`config.mk`:
```
export PLATFORM = asap7
export DESIGN_NAME = serial_adder_flat
export DESIGN_NICKNAME = d
export VERILOG_FILES = /design/src/rtl/serial_adder_pkg.sv /design/src/rtl/serial_adder_if.sv /design/src/rtl/serial_adder_digit_adder.sv /design/src/rtl/serial_adder.sv /design/src/flat_wrapper.sv
export SDC_FILE = /design/constraint.sdc
export NUM_CORES = 1
export LEC_CHECK = 0
export BUFFER_PORTS_ARGS = -buffer_cell BUFx2_ASAP7_75t_R
export CORE_UTILIZATION = 45
export CORNER = BC
export CTS_CLUSTER_DIAMETER = 50
export DETAILED_ROUTE_END_ITERATION = 7
export PLACE_DENSITY = 0.68
export SKIP_CTS_REPAIR_TIMING = 1
export SYNTH_ARGS = -nofsm -noshare
export SYNTH_HDL_FRONTEND = slang
export SYNTH_SLANG_ARGS = --single-unit
```
`constraint.sdc`:
```
# times in ps, capacitances in fF
create_clock -name clk -period 470 [get_ports clk]
set_input_delay 47 -clock clk [delete_from_list [all_inputs] [get_ports clk]]
set_output_delay 47 -clock clk [all_outputs]
set_load 5 [all_outputs]
```
`src/rtl/serial_adder_pkg.sv`:
```
// Shared constants, FSM state encoding and sizing helper for the digit-serial adder.
// Consumers: serial_adder_if, serial_adder, digit_adder.
package serial_adder_pkg;

    localparam int DEFAULT_WIDTH = 16;
    localparam int DEFAULT_DIGIT = 4;

    typedef enum logic [1:0] {
        IDLE = 2'd0,
        RUN  = 2'd1,
        DONE = 2'd2
    } state_t;

    // A single-digit configuration still needs a 1-bit counter to stay legal.
    function automatic int cnt_width(input int n);
        return (n > 1) ? $clog2(n) : 1;
    endfunction

endpackage

```
`src/rtl/serial_adder_if.sv`:
```
// Request/result bundle of the serial adder; the sub select exists only when ADD_SUB_EN is defined.
interface serial_adder_if #(
    parameter int WIDTH = serial_adder_pkg::DEFAULT_WIDTH
);

    logic             start;
    logic [WIDTH-1:0] a;
    logic [WIDTH-1:0] b;
    logic             cin;
`ifdef ADD_SUB_EN
    logic             sub;
`endif
    logic             busy;
    logic             done;
    logic [WIDTH-1:0] s;
    logic             co;
    logic             ovf;

    modport master (
        output start, a, b, cin,
`ifdef ADD_SUB_EN
        output sub,
`endif
        input  busy, done, s, co, ovf
    );

    modport slave (
        input  start, a, b, cin,
`ifdef ADD_SUB_EN
        input  sub,
`endif
        output busy, done, s, co, ovf
    );

endinterface

```
`src/rtl/serial_adder_digit_adder.sv`:
```
// DIGIT-bit ripple-carry adder built from full adders; also reports the carry into its MSB
// so the caller can derive signed overflow.
module digit_adder #(
    parameter int DIGIT = serial_adder_pkg::DEFAULT_DIGIT
) (
    input  logic [DIGIT-1:0] a,
    input  logic [DIGIT-1:0] b,
    input  logic             cin,
    output logic [DIGIT-1:0] sum,
    output logic             cout,
    output logic             cmsb
);

    logic [DIGIT:0] c;

    assign c[0] = cin;

    for (genvar i = 0; i < DIGIT; i++) begin : g_fa
        assign sum[i]  = a[i] ^ b[i] ^ c[i];
        assign c[i+1]  = (a[i] & b[i]) | (c[i] & (a[i] ^ b[i]));
    end

    assign cout = c[DIGIT];
    assign cmsb = c[DIGIT-1];

endmodule

```
`src/rtl/serial_adder.sv`:
```
// Digit-serial adder: adds DIGIT bits per clock over WIDTH/DIGIT cycles.
// Define ADD_SUB_EN to add the sub port (a - b when sub=1).
module serial_adder
    import serial_adder_pkg::*;
#(
    parameter int WIDTH = DEFAULT_WIDTH,
    parameter int DIGIT = DEFAULT_DIGIT
) (
    input  logic           clk,
    input  logic           rst,
    serial_adder_if.slave  bus
);

    localparam int N     = WIDTH / DIGIT;
    localparam int CNT_W = cnt_width(N);

    state_t             state;
    logic [CNT_W-1:0]   cnt;
    logic               carry;
    logic [WIDTH-1:0]   a_reg;
    logic [WIDTH-1:0]   b_reg;
    logic [WIDTH-1:0]   s_reg;
    logic               co_reg;
    logic               ovf_reg;
    logic               busy_reg;
    logic               done_reg;

    logic [DIGIT-1:0]   a_dig;
    logic [DIGIT-1:0]   b_dig;
    logic [DIGIT-1:0]   sum_dig;
    logic               dig_cout;
    logic               dig_cmsb;
    logic               last_digit;
    logic [WIDTH-1:0]   b_eff;
    logic               c_init;

    // Subtraction is folded in at latch time: store ~b and force the first carry to 1.
`ifdef ADD_SUB_EN
    assign b_eff  = bus.sub ? ~bus.b : bus.b;
    assign c_init = bus.sub ? 1'b1 : bus.cin;
`else
    assign b_eff  = bus.b;
    assign c_init = bus.cin;
`endif

    always_comb begin
        a_dig = '0;
        b_dig = '0;
        for (int i = 0; i < N; i++) begin
            if (cnt == CNT_W'(i)) begin
                a_dig = a_reg[i*DIGIT +: DIGIT];
                b_dig = b_reg[i*DIGIT +: DIGIT];
            end
        end
    end

    assign last_digit = (cnt == CNT_W'(N - 1));

    digit_adder #(
        .DIGIT (DIGIT)
    ) u_digit (
        .a    (a_dig),
        .b    (b_dig),
        .cin  (carry),
        .sum  (sum_dig),
        .cout (dig_cout),
        .cmsb (dig_cmsb)
    );

    always_ff @(posedge clk) begin
        if (rst) begin
            state    <= IDLE;
            cnt      <= '0;
            carry    <= 1'b0;
            a_reg    <= '0;
            b_reg    <= '0;
            s_reg    <= '0;
            co_reg   <= 1'b0;
            ovf_reg  <= 1'b0;
            busy_reg <= 1'b0;
            done_reg <= 1'b0;
        end else begin
            case (state)
                IDLE, DONE: begin
                    done_reg <= 1'b0;
                    if (bus.start) begin
                        a_reg    <= bus.a;
                        b_reg    <= b_eff;
                        carry    <= c_init;
                        cnt      <= '0;
                        busy_reg <= 1'b1;
                        state    <= RUN;
                    end else begin
                        state    <= IDLE;
                    end
                end
                RUN: begin
                    for (int i = 0; i < N; i++) begin
                        if (cnt == CNT_W'(i)) begin
                            s_reg[i*DIGIT +: DIGIT] <= sum_dig;
                        end
                    end
                    carry <= dig_cout;
                    if (last_digit) begin
                        co_reg   <= dig_cout;
                        ovf_reg  <= dig_cmsb ^ dig_cout;
                        busy_reg <= 1'b0;
                        done_reg <= 1'b1;
                        state    <= DONE;
                    end else begin
                        cnt <= cnt + CNT_W'(1);
                    end
                end
                default: begin
                    state <= IDLE;
                end
            endcase
        end
    end

    assign bus.busy = busy_reg;
    assign bus.done = done_reg;
    assign bus.s    = s_reg;
    assign bus.co   = co_reg;
    assign bus.ovf  = ovf_reg;

endmodule

```
`src/flat_wrapper.sv`:
```
// flat-port wrapper written by rule: the top's interface ports become plain ports
module serial_adder_flat import serial_adder_pkg::*;
#(
    parameter int WIDTH = DEFAULT_WIDTH,
    parameter int DIGIT = DEFAULT_DIGIT
)
  (clk, rst, bus_start, bus_a, bus_b, bus_cin, bus_busy, bus_done, bus_s, bus_co, bus_ovf);
  serial_adder_if #(.WIDTH(WIDTH)) bus_i ();
  input  logic clk;
  input  logic rst;
  input wire logic [$bits(bus_i.start)-1:0] bus_start;
  input wire logic [$bits(bus_i.a)-1:0] bus_a;
  input wire logic [$bits(bus_i.b)-1:0] bus_b;
  input wire logic [$bits(bus_i.cin)-1:0] bus_cin;
  output wire logic [$bits(bus_i.busy)-1:0] bus_busy;
  output wire logic [$bits(bus_i.done)-1:0] bus_done;
  output wire logic [$bits(bus_i.s)-1:0] bus_s;
  output wire logic [$bits(bus_i.co)-1:0] bus_co;
  output wire logic [$bits(bus_i.ovf)-1:0] bus_ovf;
  assign bus_i.start = bus_start;
  assign bus_i.a = bus_a;
  assign bus_i.b = bus_b;
  assign bus_i.cin = bus_cin;
  assign bus_busy = bus_i.busy;
  assign bus_done = bus_i.done;
  assign bus_s = bus_i.s;
  assign bus_co = bus_i.co;
  assign bus_ovf = bus_i.ovf;
  serial_adder #(.WIDTH(WIDTH), .DIGIT(DIGIT)) u_core (.clk(clk), .rst(rst), .bus(bus_i));
endmodule
```
==> flow_summary.yaml, run 1 <==
logic_synthesis:
  netlist_area_um2: 39.9
  synth_ff_type: "DFFHQNx1"
  synth_cell_types: 25
  synth_commonest_cells: "DFFHQNx1 (57), NAND2x1 (41), OA211x2 (40)"
  syn_nets: 330
  syn_area_per_cell_um2: 0.138
  ys_top_cells_by_area: "DFFHQNx1 (42%), OA211x2 (12%), NAND2x1 (9.0%)"
  synth-async-reset-ratio_pct: 0
  synthCells: 290
  yosys_warnings: 1
  synth_area_leader_cell: "DFFHQNx1"
  ys_seq_elements: 57
  yosysMostFrequentCell: "DFFHQNx1"
  yosysTopAreaCellShare_pct: 41.7
  ys_seq_area_share_pct: 41.7
drt:
  wl_um: 709
  via_per_inst: 6.63
  vias: 2679
  route.detailed.drc: 0
  wl_per_cell_um: 1.75
  ant_nets: 0
  drtIter0Drc: 80
  firstDrtPassIters: 4
cts:
  cts.clk_slew.worst_paths_ps: 22
  cts_sinks: 57
  cts_root_buffer: "BUFx2"
  clk_latency_ps: 44
  cts_buffers: 9
  cts_buffer_depth: 2
  cts_tree: "built"
  htree_levels: 3
layout:
  fin_util_pct: 52.8
  nets: 372
  syn2layout_area_growth_pct: 13.6
  antenna_cells: 0
  n_fill_cell: 454
  drive_gt1_share_pct: 38.1
  stdcell_area_um2: 45.3
global_route:
  grt_pass1_vias: 2564
  grt_max_degree: 53
  track_usage_pct: 6.89
  grt.overflow.total: 0
  grt_pass1_wl_um: 1180
pwr:
  switching_share_pct: 28.4
  p_int_uw: 303
  p_leak_nw: 26.0
  peakVddDrop_uv: 2080
  p_switching_uw: 120
  power.combinational.fraction_pct: 19.1
  pwr-share-clk_pct: 31.7
  seqPwrFrac_pct: 49.2
  power.density_nw_per_um2: 9330
sta:
  final_hold_viol_count: 0
  maxSlewViolCount: 0
  finalCritPeriodShare_pct: 75.1
  fmax_mhz: 2830
  setup_viol: 0
  grt_setup_unrepaired: "no"
  worstMarginPinSlew_ps: 191
  maxSlewHeadroom_pct: 40.5
  skew_ps: 3.84
  tns_ps: 0
  min_period_ps: 353
critical_path:
  path_class: "flip-flop to flip-flop"
  path_max_fanout: 37
  cp-start-kind: "flip-flop"
  critPathArrivalTime_ps: 384
  required_ps: 501
  critPathCaptureType: "flip-flop"
place:
  portBuffers: 55
  post_dp_cell_area_um2: 43.8
  gp_congestion: 0.550
  dp_hpwl_um: 505
floorplanning:
  start_util_pct: 46.5
  dieArea_um2: 130
  fp.dieW_um: 11.4
  core_area_um2: 85.8
  core.rowCount: 34
  die_height_um: 11.4
  ios: 56
run_status:
  outcome: "finished, final reports clean"
hold_path:
  hold_path_class: "primary input to flip-flop"
flow_run:
  max_cap_violations: 0
## metrics by stage
stage	total power [mW]	hold WS (ps)	setup slack [ps]	instances
final	0.423	20.8	117	404
after floorplan	0.283	39.0	151	290
after CTS	0.424	19.3	122	404
after detailed placement	0.296	40.3	129	389
after global routing	0.435	17.0	106	404
after global placement	0.295	40.3	133	389
## worst max-delay path, stage by stage, from the launching register on
cell	delay [ps]
DFFHQNx1	41
BUFx3	39
OR2x2	27
OAI21x1	8
AO21x1	22
FAx1	18
INVx1	12
FAx1	17
INVx1	12
FAx1	23
INVx1	13
FAx1	57
AND5x1	33
AOI211x1	10
## final cells by class
cell class / instances / area [um^2] / share of cell area (%)
inverter: 38 / 1.66 / 3.67
timing repair buffer: 58 / 4.27 / 9.43
tap: 68 / 1.98 / 4.38
clock buffer: 14 / 1.43 / 3.15
clock inverter: 1 / 0.0729 / 0.161
sequential: 57 / 16.6 / 36.7
multi-input combinational: 168 / 19.3 / 42.5
## per-layer routing
| layer | share of wire (%) | vias to the layer above | GRT usage (%) | routed length (um) |
|---|---|---|---|---|
| M1 | - | 1090 | - | - |
| M2 | 42 | 1421 | 15.6 | 297 |
| M3 | 47 | 132 | 12.5 | 330 |
| M4 | 6.9 | 36 | 2.71 | 49 |
| M5 | 4.4 | 0 | 3.14 | 31 |
| M6 | 0 | 0 | 0 | 0 |
| M7 | 0 | - | 0 | 0 |
## placed cells by master (no fill, tap or decap), drive strengths merged
| cell type | Yosys | routed |
|---|---|---|
| DFFHQN | 57 | 57 |
| AND3 | 3 | 3 |
| OR4 | 4 | 4 |
| BUF | 27 | 72 |
| NAND2 | 41 | 41 |
| AO21 | 9 | 9 |
| FA | 4 | 4 |
| OA21 | 1 | 1 |
| OR3 | 2 | 2 |
| INV | 38 | 39 |
| AND5 | 12 | 12 |
| AND4 | 6 | 6 |
| AO31 | 1 | 1 |
| AOI21 | 5 | 5 |
| NOR2 | 2 | 2 |
| AOI211 | 18 | 18 |
| AO221 | 1 | 1 |
| OA211 | 40 | 40 |
| OR2 | 9 | 9 |
| XNOR2 | 1 | 1 |
| OA31 | 1 | 1 |
| OAI21 | 8 | 8 |
## power groups by stage
stage / clock network (mW) / logic [mW] / registers, mW
5_1_grt: 0.141 / 0.0846 / 0.209
6_report: 0.134 / 0.0807 / 0.208
2_1_floorplan: 0 / 0.0704 / 0.213
3_5_place_dp: 0 / 0.0806 / 0.215
3_3_place_gp: 0 / 0.0802 / 0.215
4_1_cts: 0.135 / 0.0808 / 0.208
## logic make-up (layout without fill, tap and decap cells)
family / Yosys count / in the layout / synth area share (%)
compound gates: 84 / 84 / 27.1
flops: 57 / 57 / 41.7
buf+inv: 65 / 111 / 10.2
fa+ha+maj: 4 / 4 / 2.05
xor+xnor: 1 / 1 / 0.402
simple gates: 79 / 79 / 18.6
## path summary, 6_finish.rpt
kind / start / end / slack (ps) / cells past startpoint
setup / recovery: u_core.cnt[0]$_SDFFE_PP0P_ / u_core.bus.s[11]$_SDFFE_PP0P_ / 117 / 13
hold / removal: bus_b[1] / u_core.b_reg[1]$_SDFFE_PP0P_ / 21 / 2
hold reg to reg: u_core.bus.s[1]$_SDFFE_PP0P_ / u_core.bus.s[1]$_SDFFE_PP0P_ / 41 / 1
setup reg to reg: u_core.cnt[0]$_SDFFE_PP0P_ / u_core.bus.s[11]$_SDFFE_PP0P_ / 117 / 13
Power figures use the tool's default switching activity.
==> run 2: changes to the inputs <==
--- a/config.mk
+++ b/config.mk
@@ -10,7 +10,7 @@
 export CORNER = BC
 export CTS_CLUSTER_DIAMETER = 50
 export DETAILED_ROUTE_END_ITERATION = 7
-export PLACE_DENSITY = 0.68
+export PLACE_DENSITY = 0.7
 export SKIP_CTS_REPAIR_TIMING = 1
 export SYNTH_ARGS = -nofsm -noshare
 export SYNTH_HDL_FRONTEND = slang
==> constraint.sdc (replaced) <==
# times in ps, capacitances in fF
create_clock -name clk -period 300 [get_ports clk]
set_input_delay 30 -clock clk [delete_from_list [all_inputs] [get_ports clk]]
set_output_delay 30 -clock clk [all_outputs]
set_load 5 [all_outputs]
==> flow_summary.yaml, run 2 (same netlist as run 1, synthesis figures left out) <==
run_status:
  outcome: "finished with violations"
  violations: "setup timing"
layout:
  mostFrequentLayoutCells: "BUFx2 (65), DFFHQNx1 (57), NAND2x1 (40), OA211x2 (40), INVx1 (38)"
  multi_input_area_um2: 19.3
  register_area_um2: 16.6
  antenna_cells: 0
  n_fill_cell: 459
  syn2layout_area_growth_pct: 17.9
  fin_util_pct: 54.9
  instances_no_fill: 419
  nets: 387
  stdcell_area_um2: 47.0
  layout_commonest_cell: "BUFx2"
  drive_gt1_share_pct: 40.7
critical_path:
  path_max_fanout: 6
  critPathArrivalTime_ps: 334
  cp-start-kind: "flip-flop"
  cp.depth: 14
  slowest_stage: "DFFHQNx1"
  crit_path_max_incr_delay_ps: 44
  crit_chain: "BUFx3 > NAND2x1 > OA211x2 > AO21x1 > FAx1 > INVx1 > FAx1 > INVx1 > FAx1 > INVx1 > FAx1 > BUFx3 > AND5x1 > AOI211x1"
  worst-path-buf-inv: 5
  r2r_cells: 14
  required_ps: 330
  cpMostUsedCell: "FAx1"
  critPathCaptureType: "flip-flop"
  path_class: "flip-flop to flip-flop"
  cp_top_family: "adder cells"
floorplanning:
  dieArea_um2: 130
  die_height_um: 11.4
  ios: 56
  start_util_pct: 46.5
  core.rowCount: 34
  fp.dieW_um: 11.4
  core_area_um2: 85.8
flow_run:
  max_cap_violations: 0
pwr:
  power.density_nw_per_um2: 15000
  seqPwrFrac_pct: 46.2
  p_switching_uw: 189
  p_leak_nw: 28.1
  power.combinational.fraction_pct: 19.4
  p_total_uw: 706
  p_int_uw: 517
  switching_share_pct: 26.7
  pwr-share-clk_pct: 34.4
  peakVddDrop_uv: 3620
sta:
  maxSlewHeadroom_pct: 57.4
  skew_ps: 3.46
  fmax_mhz: 3290
  hold_ws_ps: 4.28
  maxSlewViolCount: 0
  min_period_ps: 304
  final_hold_viol_count: 0
  worstMarginPinSlew_ps: 136
  setup_ws_ps: -3.90
  tns_ps: -11.1
  finalCritPeriodShare_pct: 101
  grt_setup_unrepaired: "yes"
  setup_viol: 3
drt:
  wl_um: 702
  wl_per_cell_um: 1.68
  via_per_inst: 6.46
  vias: 2705
  drtIter0Drc: 91
  ant_nets: 0
  route.detailed.drc: 0
  firstDrtPassIters: 4
cts:
  cts_buffer_depth: 2
  cts_buffers: 9
  cts.clk_slew.worst_paths_ps: 22
  clk_latency_ps: 44
  cts_root_buffer: "BUFx2"
  cts_sinks: 57
  htree_levels: 3
  cts_tree: "built"
hold_path:
  holdPathStages: 2
  hold_path_class: "primary input to flip-flop"
place:
  placedCellCount: 403
  post_dp_cell_area_um2: 45.2
  portBuffers: 55
  dp_hpwl_um: 519
  gp_congestion: 0.555
  dp_worst_setup_slack_ps: -2.41
global_route:
  grt_pass1_vias: 2630
  track_usage_pct: 6.92
  grt_pass1_wl_um: 1200
  grt.overflow.total: 0
  grt_max_degree: 66
==> run 2: layer usage <==
layer  up-vias  track usage [%]  wire (um)  part of all wire [%]
M7           -                0          0                     0
M6           0                0          0                     0
M5           0             2.61         31                   4.4
M4          36             2.80         48                   6.8
M3         125             12.5        325                    46
M2        1424             16.1        296                    42
M1        1120                -          -                     -
==> run 2: final timing paths <==
kind                                       end  slack (ps)                    startpoint
hold reg to reg   u_core.bus.s[6]$_SDFFE_PP0P_          40  u_core.bus.s[6]$_SDFFE_PP0P_
setup / recovery  u_core.bus.s[7]$_SDFFE_PP0P_          -4    u_core.cnt[0]$_SDFFE_PP0P_
hold / removal    u_core.b_reg[6]$_SDFFE_PP0P_           4                      bus_b[6]
setup reg to reg  u_core.bus.s[7]$_SDFFE_PP0P_          -4    u_core.cnt[0]$_SDFFE_PP0P_
==> run 2: area by class of cell <==
cell class              instances  area share [%]
clock buffers                  15            3.78
repair buffers                 73            12.2
inverters                      38            3.53
flip-flops and latches         57            35.3
multi-input cells             168            41.0
well taps                      68            4.21
==> run 2: power groups by stage <==
stage	Combinational, mW	Clock (mW)	Sequential [mW]
after global placement	0.134	0	0.337
after global routing	0.143	0.255	0.327
after floorplan	0.112	0	0.334
after CTS	0.136	0.245	0.326
final	0.137	0.243	0.326
after detailed placement	0.136	0	0.337
==> run 3: changes to the inputs <==
--- a/config.mk
+++ b/config.mk
@@ -5,12 +5,13 @@
 export SDC_FILE = /design/constraint.sdc
 export NUM_CORES = 1
 export LEC_CHECK = 0
+export ABC_AREA = 1
 export BUFFER_PORTS_ARGS = -buffer_cell BUFx2_ASAP7_75t_R
-export CORE_UTILIZATION = 45
+export CORE_UTILIZATION = 50
 export CORNER = BC
 export CTS_CLUSTER_DIAMETER = 50
 export DETAILED_ROUTE_END_ITERATION = 7
-export PLACE_DENSITY = 0.7
+export PLACE_DENSITY = 0.76
 export SKIP_CTS_REPAIR_TIMING = 1
 export SYNTH_ARGS = -nofsm -noshare
 export SYNTH_HDL_FRONTEND = slang
==> flow_summary.yaml, run 3 <==
run_status:
  outcome: "finished, final reports clean"
pwr:
  p_total_uw: 774
  p_leak_nw: 31.5
  peakVddDrop_uv: 4670
  power.density_nw_per_um2: 14500
layout:
  mostFrequentLayoutCells: "BUFx2 (98), AOI21x1 (73), DFFHQNx1 (57), INVx1 (49), OAI21x1 (40)"
  syn2layout_area_growth_pct: 22.3
  instances_no_fill: 488
  layout_commonest_cell: "BUFx2"
  n_fill_cell: 449
  nets: 455
  antenna_cells: 0
  drive_gt1_share_pct: 37.6
drt:
  wl_um: 719
  route.detailed.drc: 0
  route.m3.wl_um: 362
  ant_nets: 0
  routed-wl-m4_um: 52
  via_per_inst: 5.84
  firstDrtPassIters: 3
  drtIter0Drc: 41
  wl_per_cell_um: 1.47
  routed.top_layer: "M5"
  drt-m2-wl_um: 275
  vias: 2851
sta:
  worstMarginPinSlew_ps: 122
  final_hold_viol_count: 0
  skew_ps: 3.51
  fmax_mhz: 3410
  finalCritPeriodShare_pct: 97.8
  hold_ws_ps: 8.61
  maxSlewHeadroom_pct: 61.8
  tns_ps: 0
  min_period_ps: 293
  grt_setup_unrepaired: "yes"
  maxSlewViolCount: 0
  setup_viol: 0
floorplanning:
  start_util_pct: 51.2
  ios: 56
  core.rowCount: 34
  fp.dieW_um: 11.3
  core_area_um2: 85.3
  dieArea_um2: 129
  die_height_um: 11.3
logic_synthesis:
  syn_area_per_cell_um2: 0.135
  yosysTopAreaCellShare_pct: 38.1
  synth-xor-area-share_pct: 0.367
  synth-compound-area-share_pct: 34.8
  synth_fa_ha_area_share_pct: 1.87
  synthSimpleGateAreaFrac_pct: 13.2
  yosys_warnings: 1
  synth_cell_types: 21
  ys_seq_area_share_pct: 38.1
  synth_commonest_cells: "AOI21x1 (73), DFFHQNx1 (57), INVx1 (49)"
  synth-async-reset-ratio_pct: 0
  synthCells: 323
  synth_comb_area_leader: "compound AO/OA/AOI/OAI gates"
  syn_nets: 363
  netlist_area_um2: 43.7
  synth_ff_type: "DFFHQNx1"
  ys_top_cells_by_area: "DFFHQNx1 (38%), AOI21x1 (19%), OAI21x1 (11%)"
  ys_seq_elements: 57
  synth_area_leader_cell: "DFFHQNx1"
  yosysMostFrequentCell: "AOI21x1"
critical_path:
  critPathArrivalTime_ps: 325
  cp-start-kind: "flip-flop"
  worst-path-buf-inv: 6
  critPathCaptureType: "flip-flop"
  slowest_stage: "DFFHQNx1"
  required_ps: 332
  cpMostUsedCell: "FAx1"
  crit_chain: "BUFx6f > NAND2x2 > INVx4 > AOI22x1 > NAND2x1 > FAx1 > INVx1 > FAx1 > INVx1 > FAx1 > INVx1 > FAx1 > INVx2 > NAND3x1 > AOI21x1"
  cp_top_family: "adder cells"
  crit_path_max_incr_delay_ps: 50
  path_class: "flip-flop to flip-flop"
  path_max_fanout: 4
global_route:
  track_usage_pct: 7.45
  grt_pass1_wl_um: 1210
  grt_pass1_vias: 2697
  grt_max_degree: 26
  grt.overflow.total: 0
place:
  placedCellCount: 438
  gp_congestion: 0.528
  dp_hpwl_um: 570
  portBuffers: 55
flow_run:
  max_cap_violations: 0
cts:
  cts_root_buffer: "BUFx2"
  cts_tree: "built"
  cts_buffer_depth: 2
  cts.clk_slew.worst_paths_ps: 23
  cts_sinks: 57
  clk_latency_ps: 45
  cts_buffers: 9
  htree_levels: 3
hold_path:
  hold_path_class: "primary input to flip-flop"
[run 3: through the flow]
step / cell area, um^2 / util (%) / setup WS, ps
3_3_place_gp: 48.9 / 57.4 / 10.1
2_1_floorplan: 43.8 / - / -0.0654
4_1_cts: 50.9 / 59.7 / -2.85
3_5_place_dp: 48.9 / 57.4 / 3.96
6_report: 53.4 / 62.6 / 6.54
5_1_grt: 53.4 / 62.6 / -6.50
[run 3: worst paths after layout]
kind	startpoint	endpoint	slack, ps	depth (start not counted)
setup reg to reg	u_core.cnt[1]$_SDFFE_PP0P_	u_core.bus.s[11]$_SDFFE_PP0P_	7	15
setup / recovery	u_core.cnt[1]$_SDFFE_PP0P_	u_core.bus.s[11]$_SDFFE_PP0P_	7	15
hold / removal	bus_a[1]	u_core.a_reg[1]$_SDFFE_PP0P_	9	4
hold reg to reg	u_core.a_reg[7]$_SDFFE_PP0P_	u_core.a_reg[7]$_SDFFE_PP0P_	36	1
[run 3: cell type report]
cell class	count	area (um^2)	share of cell area [%]
clock buffers	14	1.87	3.49
clock inverters	2	0.146	0.273
inverters	58	2.76	5.16
multi-input cells	187	22.0	41.2
flip-flops and latches	57	16.6	31.1
well taps	68	1.98	3.71
repair buffers	102	8.05	15.1
[run 3: power breakdown]
part           internal (mW)  switching (mW)  total [mW]  leakage (nW)
clock                  0.158           0.111       0.269          1.67
sequential             0.309          0.0143       0.324          9.25
combinational         0.0676           0.113       0.180          20.6
total                  0.535           0.238       0.774          31.5
[run 3: cells by family (layout without fill, tap and decap cells)]
| kind of cell | after synthesis | after routing |
|---|---|---|
| xor+xnor | 1 | 1 |
| fa+ha+maj | 4 | 4 |
| simple gates | 51 | 51 |
| compound gates | 131 | 131 |
| flops | 57 | 57 |
| buf+inv | 79 | 176 |
[run 3: tightest hold or removal path, delay by kind of cell]
kind                   cells  cell delay (ps)
buffers and inverters      2               23
AO/OA/AOI/OAI              2               14
[run 3: routing by layer]
metal  GRT usage, %  vias up
M1                -     1217
M2             16.2     1494
M3             14.6      106
M4             2.89       34
M5             2.90        0
M6                0        0
M7                0        -
